### src/rtl/spi_tx_scheduler.sv
// spi_tx_scheduler
//
// Buffers whole NDN interest/data packets from the forwarding core in a small
// FIFO and hands them to the SPI serializer one at a time. The serializer has
// no busy output, so each issue is followed by a spacing interval equal to the
// serial frame length of the packet type plus GAP_CYCLES idle cycles. No new
// packet is issued before that interval has elapsed.
//
// Optional feature: define SPI_TX_STATS_EN to add the per-type issue counters
// interest_sent_count / data_sent_count.
//
// Ports:
//   clk                     clock, shared with the serializer
//   rst                     asynchronous, active-high reset
//   in_valid / in_ready     packet handshake from the core (push on both high)
//   in_meta                 bit6 = 1 interest / 0 data, bits5:0 prefix length
//   in_prefix               64-bit content prefix
//   in_data                 256-bit payload (stored as-is for interests too)
//   TX_valid                one-cycle issue pulse to the serializer
//   packet_meta_data_input  issued meta byte (held until the next issue)
//   packet_prefix_input     issued prefix (held until the next issue)
//   packet_data_input       issued payload (held until the next issue)
//   busy                    high from the issue cycle until spacing expires
//   fifo_count              current FIFO occupancy
//   interest_sent_count     (SPI_TX_STATS_EN) interests issued, wraps at 16 bits
//   data_sent_count         (SPI_TX_STATS_EN) data packets issued, wraps at 16 bits

module spi_tx_scheduler #(
    parameter int DEPTH                 = 4,
    parameter int GAP_CYCLES            = 2,
    parameter int INTEREST_FRAME_CYCLES = 73,
    parameter int DATA_FRAME_CYCLES     = 329
) (
    input  logic                       clk,
    input  logic                       rst,
    input  logic                       in_valid,
    output logic                       in_ready,
    input  logic [7:0]                 in_meta,
    input  logic [63:0]                in_prefix,
    input  logic [255:0]               in_data,
    output logic                       TX_valid,
    output logic [7:0]                 packet_meta_data_input,
    output logic [63:0]                packet_prefix_input,
    output logic [255:0]               packet_data_input,
    output logic                       busy,
    output logic [$clog2(DEPTH+1)-1:0] fifo_count
`ifdef SPI_TX_STATS_EN
    ,
    output logic [15:0]                interest_sent_count,
    output logic [15:0]                data_sent_count
`endif
);

    localparam int CNT_W = $clog2(DEPTH + 1);
    localparam int PTR_W = $clog2(DEPTH);
    localparam int SPC_W = $clog2(DATA_FRAME_CYCLES + GAP_CYCLES + 1);

    localparam logic [CNT_W-1:0] DEPTH_CNT = CNT_W'(DEPTH);

    typedef enum logic {
        IDLE = 1'b0,
        WAIT = 1'b1
    } state_t;

    // The counter is loaded with S-1 on the issue edge and reaches zero just
    // before edge issue+S, which is the first edge allowed to issue again.
    function automatic logic [SPC_W-1:0] spacing_load(input logic is_interest);
        if (is_interest) begin
            return SPC_W'(INTEREST_FRAME_CYCLES + GAP_CYCLES - 1);
        end
        return SPC_W'(DATA_FRAME_CYCLES + GAP_CYCLES - 1);
    endfunction

    // FIFO storage (data only, never reset)
    logic [7:0]   meta_mem   [DEPTH];
    logic [63:0]  prefix_mem [DEPTH];
    logic [255:0] data_mem   [DEPTH];

    logic [PTR_W-1:0] wr_ptr;
    logic [PTR_W-1:0] rd_ptr;

    logic push;
    logic issue;

    logic [7:0]   head_meta;
    logic [63:0]  head_prefix;
    logic [255:0] head_data;

    state_t           state;
    state_t           state_next;
    logic [SPC_W-1:0] spc;
    logic [SPC_W-1:0] spc_next;
    logic             busy_next;

    // in_ready depends only on the current occupancy, so a full FIFO refuses
    // a push even in a cycle where it also pops.
    assign in_ready = ~rst & (fifo_count < DEPTH_CNT);
    assign push     = in_valid & in_ready;

    assign head_meta   = meta_mem[rd_ptr];
    assign head_prefix = prefix_mem[rd_ptr];
    assign head_data   = data_mem[rd_ptr];

    always_ff @(posedge clk) begin
        if (push) begin
            meta_mem[wr_ptr]   <= in_meta;
            prefix_mem[wr_ptr] <= in_prefix;
            data_mem[wr_ptr]   <= in_data;
        end
    end

    // Pointers are exactly PTR_W bits wide, so they wrap modulo DEPTH.
    always_ff @(posedge clk or posedge rst) begin
        if (rst) begin
            wr_ptr     <= '0;
            rd_ptr     <= '0;
            fifo_count <= '0;
        end else begin
            if (push) begin
                wr_ptr <= wr_ptr + PTR_W'(1);
            end
            if (issue) begin
                rd_ptr <= rd_ptr + PTR_W'(1);
            end
            case ({push, issue})
                2'b10:   fifo_count <= fifo_count + CNT_W'(1);
                2'b01:   fifo_count <= fifo_count - CNT_W'(1);
                default: fifo_count <= fifo_count;
            endcase
        end
    end

    // Issue / spacing control. fifo_count is the registered occupancy, so a
    // push on the same edge is only seen on the following edge.
    always_comb begin
        state_next = state;
        spc_next   = spc;
        busy_next  = busy;
        issue      = 1'b0;

        case (state)
            IDLE: begin
                busy_next = 1'b0;
                if (fifo_count != '0) begin
                    issue      = 1'b1;
                    spc_next   = spacing_load(head_meta[6]);
                    busy_next  = 1'b1;
                    state_next = WAIT;
                end
            end
            WAIT: begin
                if (spc == '0) begin
                    // Spacing has expired: issue back-to-back if something is
                    // queued, otherwise release busy and go idle.
                    if (fifo_count != '0) begin
                        issue     = 1'b1;
                        spc_next  = spacing_load(head_meta[6]);
                        busy_next = 1'b1;
                    end else begin
                        busy_next  = 1'b0;
                        state_next = IDLE;
                    end
                end else begin
                    spc_next = spc - SPC_W'(1);
                end
            end
            default: begin
                busy_next  = 1'b0;
                state_next = IDLE;
            end
        endcase
    end

    always_ff @(posedge clk or posedge rst) begin
        if (rst) begin
            state                  <= IDLE;
            spc                    <= '0;
            busy                   <= 1'b0;
            TX_valid               <= 1'b0;
            packet_meta_data_input <= '0;
            packet_prefix_input    <= '0;
            packet_data_input      <= '0;
        end else begin
            state    <= state_next;
            spc      <= spc_next;
            busy     <= busy_next;
            TX_valid <= issue;
            // Outputs hold between issues so the serializer sees stable fields.
            if (issue) begin
                packet_meta_data_input <= head_meta;
                packet_prefix_input    <= head_prefix;
                packet_data_input      <= head_data;
            end
        end
    end

`ifdef SPI_TX_STATS_EN
    always_ff @(posedge clk or posedge rst) begin
        if (rst) begin
            interest_sent_count <= '0;
            data_sent_count     <= '0;
        end else if (issue) begin
            if (head_meta[6]) begin
                interest_sent_count <= interest_sent_count + 16'd1;
            end else begin
                data_sent_count <= data_sent_count + 16'd1;
            end
        end
    end
`endif

endmodule

### config.mk
export PLATFORM = ihp-sg13g2
export DESIGN_NAME = spi_tx_scheduler
export DESIGN_NICKNAME = d
export VERILOG_FILES = /design/src/rtl/spi_tx_scheduler.sv
export SDC_FILE = /design/constraint.sdc
export NUM_CORES = 2
export LEC_CHECK = 0
export ABC_AREA = 1
export BUFFER_PORTS_ARGS = -buffer_cell sg13g2_buf_4
export CORE_MARGIN = 20
export CORE_UTILIZATION = 53
export CTS_CLUSTER_DIAMETER = 150
export DETAILED_ROUTE_END_ITERATION = 16
export PLACE_DENSITY = 0.87
export REMOVE_ABC_BUFFERS = 1
export SLEW_MARGIN = 20
export SYNTH_ARGS = -nofsm -noshare
export SYNTH_HDL_FRONTEND = slang
export SYNTH_SLANG_ARGS = --single-unit
### constraint.sdc
create_clock -name clk -period 6 [get_ports clk]
set_input_delay 0.3 -clock clk [delete_from_list [all_inputs] [get_ports clk]]
set_output_delay 0.3 -clock clk [all_outputs]
set_load 0.05 [all_outputs]
Yosys cells after proc, flatten, opt, wreduce, memory -nomap -nowiden --
Memory sizes are Yosys's and may differ from the RTL's. A register that Yosys moved wholly into a read port is not among the register bits. Cells that the tools add are included.
Operators by class: mux-type cells 22, $lt $le $gt $ge 1, add/subtract/negate cells 5, equal/unequal tests 5, bitwise logic cells 4, reductions and logical operators 4
Operator list (number):
- two-way mux 9 bit | 6
- one-hot mux 9 bit (2 select lines) | 1
- two-way mux 1 bit | 11
- zero test 9 bit | 1
- subtractor 9 x 1 -> 9 bit (second input constant) | 1
- one-hot mux 1 bit (2 select lines) | 3
- one-hot mux 3 bit (2 select lines) | 1
- adder 2 x 1 -> 2 bit (second input constant) | 2
- adder 3 x 1 -> 3 bit (second input constant) | 1
- < comparator 3 bit (second input constant) | 1
- inequality test 3 bit (second input constant) | 1
- nonzero test 3 bit | 1
- subtractor 3 x 1 -> 3 bit (second input constant) | 1
- bitwise AND 1 bit | 2
- equality test 2 x 1 -> 1 bit (second input constant) | 1
- equality test 2 bit (second input constant) | 1
- inequality test 2 x 1 -> 1 bit (second input constant) | 1
- inequality test 2 bit (second input constant) | 1
- NOT 1 bit | 2
- AND reduction 2 bit | 1
- nonzero test 2 bit | 1
Storage, ports and cells: memories 3, logic and storage cells 52, output and inout bits 334, flip-flop bits (word level) 27, memory bits (writable) 1312, bits of input ports 331
Memory list:
- data_mem | words 4, bits a word 256, rd ports 1, clocked after Yosys merged registers in 1, wr ports 1, RTL line 77 | logic [255:0] data_mem [DEPTH];
- prefix_mem | words 4, bits a word 64, rd ports 1, clocked after Yosys merged registers in 1, wr ports 1, RTL line 76 | logic [63:0] prefix_mem [DEPTH];
- meta_mem | words 4, bits a word 8, rd ports 1, clocked after Yosys merged registers in 0, wr ports 1, RTL line 75 | logic [7:0] meta_mem [DEPTH];

Depth between registers and ports, before layout --
An unclocked memory read counts as a cell.
depth after elaboration 9, mapped depth 13, gate-level depth less buffers 10

Worst setup path after synthesis --
OpenSTA, ideal clock, no wires.
path type reg2reg, start register fifo_count[2], end memory data_mem[0][145], path buffers 4, arrival 1.499 ns, clock period less this slack 1.626 ns, cell stages (with the launch flop) 10, slack 4.374 ns, required time 5.873 ns, setup time 0.127 ns, cells stage by stage dfrbpq_1 nor2_1 nand2_1 inv_2 nand3_1 buf_1 buf_2 buf_2 buf_4 o21ai_1
Between the ends: cells in the longest elaborated chain, start to end 5
RTL lines:
- from (decl) | RTL line 46 | output logic [$clog2(DEPTH+1)-1:0] fifo_count
- from (signal assigned) | RTL line 126 | 2'b10: fifo_count <= fifo_count + CNT_W'(1);
- from (signal assigned) | RTL line 127 | 2'b01: fifo_count <= fifo_count - CNT_W'(1);
- from (signal assigned) | RTL line 128 | default: fifo_count <= fifo_count;
- < comparator 3 bit | RTL line 97 | assign in_ready = ~rst & (fifo_count < DEPTH_CNT);
- bitwise AND 1 bit | RTL line 97
- named net in_ready | RTL line 37 | output logic in_ready,
- bitwise AND 1 bit | RTL line 98 | assign push = in_valid & in_ready;
- two-way mux 1 bit | RTL line 105 | if (push) begin
- two-way mux 1 bit (not written as such) | RTL line 108 | data_mem[wr_ptr] <= in_data;
- to (decl) | RTL line 77
The timed path passes the listed nets, and every way through them passes these cells.

Worst setup path in the final report --
start register spc[0], end register packet_data_input[39], read port of data_mem
Between the ends: cells in the longest elaborated chain, start to end 3
RTL lines:
- from (decl) | RTL line 91 | logic [SPC_W-1:0] spc;
- from (signal assigned) | RTL line 185 | spc <= spc_next;
- zero test 9 bit | RTL line 152 | if (spc == '0) begin
- two-way mux 1 bit | RTL line 152
- one-hot mux 1 bit (2 select lines) | RTL line 141 | case (state)
- to (decl) | RTL line 44 | output logic [255:0] packet_data_input,
No other way between the ends. A chain may end at the register's enable or synchronous reset.

==> results.sh <==
export IMPL_power_frac_comb=0.020
export IMPL_cts_tree="built"
export IMPL_setup_tns_final_ps=0
export IMPL_crit_chain="nor2_2 > nand4_1 > nor2_2 > nand3_1 > nand2_2 > nand3_1 > buf_1 > buf_1 > buf_1 > buf_1 > mux2_1"
export IMPL_post_drt_wl_per_cell_um=30.6
export IMPL_ctsHtreeMaxLevel=5
export IMPL_finalCritPeriodShare=0.465
export IMPL_endpoint_kind="register"
export IMPL_rsz0062_at_grt="no"
export IMPL_die_w_um=543
export IMPL_regArea_mm2=0.0813
export IMPL_grt_pass1_wl_um=475000
export IMPL_worst_setup_path_start_kind="register"
export IMPL_holdWs_ps=124
export IMPL_cp_startpoint="spc[0]"
export IMPL_final_common_cell="o21ai_1"
export IMPL_routed_wl_um=316000
export IMPL_slew_headroom=0.770
export IMPL_nNetsFinal=10665
export IMPL_hold_class="in2reg"
export IMPL_maxSlewViolCount=0
export IMPL_cts_resized=0
export IMPL_via_per_inst=6.18
export IMPL_vdd_drop_max_v=0.00326
export IMPL_clockBufferDepth=4
export IMPL_syn_area_mm2=0.134
export IMPL_hold_depth=3
export IMPL_dr_wl_metal3_um=133000
export IMPL_num_io_pins=665
export IMPL_seqPwrFrac=0.585
export IMPL_vias=64003
export IMPL_synth_ff_latch_count=1659
export IMPL_insertion_delay_ps=450
export IMPL_antenna_left=0
export IMPL_worst_path_largest_cell_delay_ps=460
export IMPL_min_from="in_prefix[18]"
export IMPL_rows=132
export IMPL_p_sw_uw=3770
export IMPL_finalSetupViolations=0
export IMPL_path_buf_inv=4
export IMPL_drtIter0Drc=5019
export IMPL_layout_common_cells="o21ai_1 (2,304), dfrbpq_1 (1,659), nand2_1 (1,332), tiehi (1,312), buf_1 (861)"
export IMPL_nFillCells=10336
export IMPL_critPathArrivalTime_ps=3110
export IMPL_gp_congestion=0.561
export IMPL_skew_ps=15.4
export IMPL_dieArea_mm2=0.295
export IMPL_wl_metal2_um=160000
export IMPL_final_area_mm2=0.169
export IMPL_cts_clk_slew_worst_paths_ps=30
export IMPL_yosysUniqueCellTypes=26
export IMPL_p_sw_frac=0.147
export IMPL_cts_root_buf="buf_16"
export IMPL_yosys_area_top_type="dfrbpq_1"
export IMPL_outcome="complete, but fails checks"
export IMPL_r2r_cells=11
export IMPL_drc=0
export IMPL_insertedDiodeCount=0
export IMPL_synthTopCellsByArea="dfrbpq_1 (61%), o21ai_1 (16%), nand2_1 (7.2%)"
export IMPL_crit_fanout=8
export IMPL_drive_above_1_share=0.0921
export IMPL_cpMostUsedCell="buf_1"
export IMPL_syn_to_final_growth_pct=25.9
export IMPL_place_area_mm2=0.153
export IMPL_ys_warn_count=1
export IMPL_start_util=0.535
export IMPL_tap_cells=0
export IMPL_grt_pass1_vias=62775
export IMPL_yosysTopAreaCellShare=0.605
export IMPL_required_ps=6320
export IMPL_die_h_um=543
export IMPL_crit_family="buffers and inverters"
export IMPL_drv_cap=0
export IMPL_syn_inst=7581
export IMPL_clock_sinks=1659
export IMPL_core_area_mm2=0.251
export IMPL_synthFlopType="dfrbpq_1"
export IMPL_violations="max-fanout violations"
export IMPL_grt_start_max_net_pins=17
export IMPL_fanout_violations=1
export IMPL_max_freq_mhz=358
export IMPL_hold_viol=0
export IMPL_yosysSeqAreaShare=0.605
export IMPL_drtPass1Iterations=7
export IMPL_clkPwrFrac=0.395
export IMPL_intPower_uw=21800
export IMPL_avgSynthCellArea_um2=17.7
export IMPL_power_density_mw_per_mm2=151
export IMPL_dr_wl_metal4_um=23000
export IMPL_gr_total_overflow=0
export IMPL_cts_buffers=257
export IMPL_multi_input_area_mm2=0.0423
export IMPL_cp_slowest_cell="nand3_1"
export IMPL_tightest_slew_ps=575
export IMPL_leakage_uw=6.58
export IMPL_cp_depth=11
export IMPL_track_usage=0.133
export IMPL_fin_util=0.673
export IMPL_hpwlAfterDp_um=217000
export IMPL_fin_crit_ps=2790
export IMPL_antenna_found_initial=4
export IMPL_r2r_start="spc[0]"
export IMPL_regToRegSetupSlack_ps=3210
export IMPL_criticalPathCategory="reg2reg"
export IMPL_port_buffers=664
[stage by stage]
| stage | total power [uW] | worst slack (ps) | cells |
|---|---|---|---|
| after global placement | 15500 | 3260 | 9841 |
| after detailed placement | 15500 | 3170 | 9841 |
| after CTS | 25400 | 3170 | 10349 |
| after global routing | 26000 | 2920 | 10349 |
| after floorplan | 15300 | -18180 | 8311 |
| final | 25600 | 3210 | 10349 |
[power by group through the flow]
stage | registers, uW | clock network, uW | logic (uW)
floorplan | 15100 | 0 | 167
detailed placement | 15100 | 0 | 371
CTS | 15000 | 9980 | 475
global route | 15000 | 10500 | 554
finish | 15000 | 10100 | 514
global placement | 15100 | 0 | 367
[worst paths after layout]
kind | to
worst min-delay path | prefix_mem[0][18]
worst max-delay path | packet_data_input[39]
worst min register to register | data_mem[1][231]
max in group asynchronous | packet_data_input[208]
worst max register to register | packet_data_input[39]
min in group asynchronous | state
[cell type report]
type / instances / share of cell area
flip-flops and latches: 1659 / 0.481
multi-input cells: 4664 / 0.250
repair buffers: 1764 / 0.117
clock buffers: 274 / 0.0735
tie cells: 1312 / 0.0563
inverters: 676 / 0.0218
[routing by layer]
metal / track usage / vias to the layer above / part of all wire
Metal4: 0.0105 / 30 / 0.073
Metal3: 0.200 / 3108 / 0.42
Metal2: 0.337 / 30245 / 0.51
Metal5: 0.0000910 / - / 0.00059
Metal1: - / 30620 / -
[cells by family after synthesis]
family | synth area share
and+or+nand+nor | 0.0920
AOI/OAI and AO/OA | 0.179
xor gates and xnor gates | 0.000432
muxes | 0.0442
buffers and inverters | 0.0795
other | 0.0000541
DFF | 0.605
[timing repair]
action	in CTS	in global routing
setup buffers	0	0
hold buffers	234	0
hold endpoints to repair	768	0
[worst min-delay path: cells and delay by family]
| family | cells | cell delay [ps] |
|---|---|---|
| AOI/OAI and AO/OA | 1 | 80 |
| buffers and inverters | 2 | 140 |
[cell usage after synthesis, drive strengths merged (3+ instances only)]
cell / number
a21oi: 332
a22oi: 3
buf: 581
dfrbpq: 1659
inv: 676
mux2: 327
nand2: 1335
nand3: 12
nor2: 339
o21ai: 2304
xnor2: 3
[flip-flops by register name (all words and copies together), names as in the netlist]
name / count
TX_valid: 1
spc: 9
state: 1
meta_mem: 32
fifo_count: 3
packet_prefix_input: 64
wr_ptr: 2
prefix_mem: 256
data_mem: 1024
packet_meta_data_input: 8
packet_data_input: 256
rd_ptr: 2
busy: 1
(Power assumes the default switching activity.)
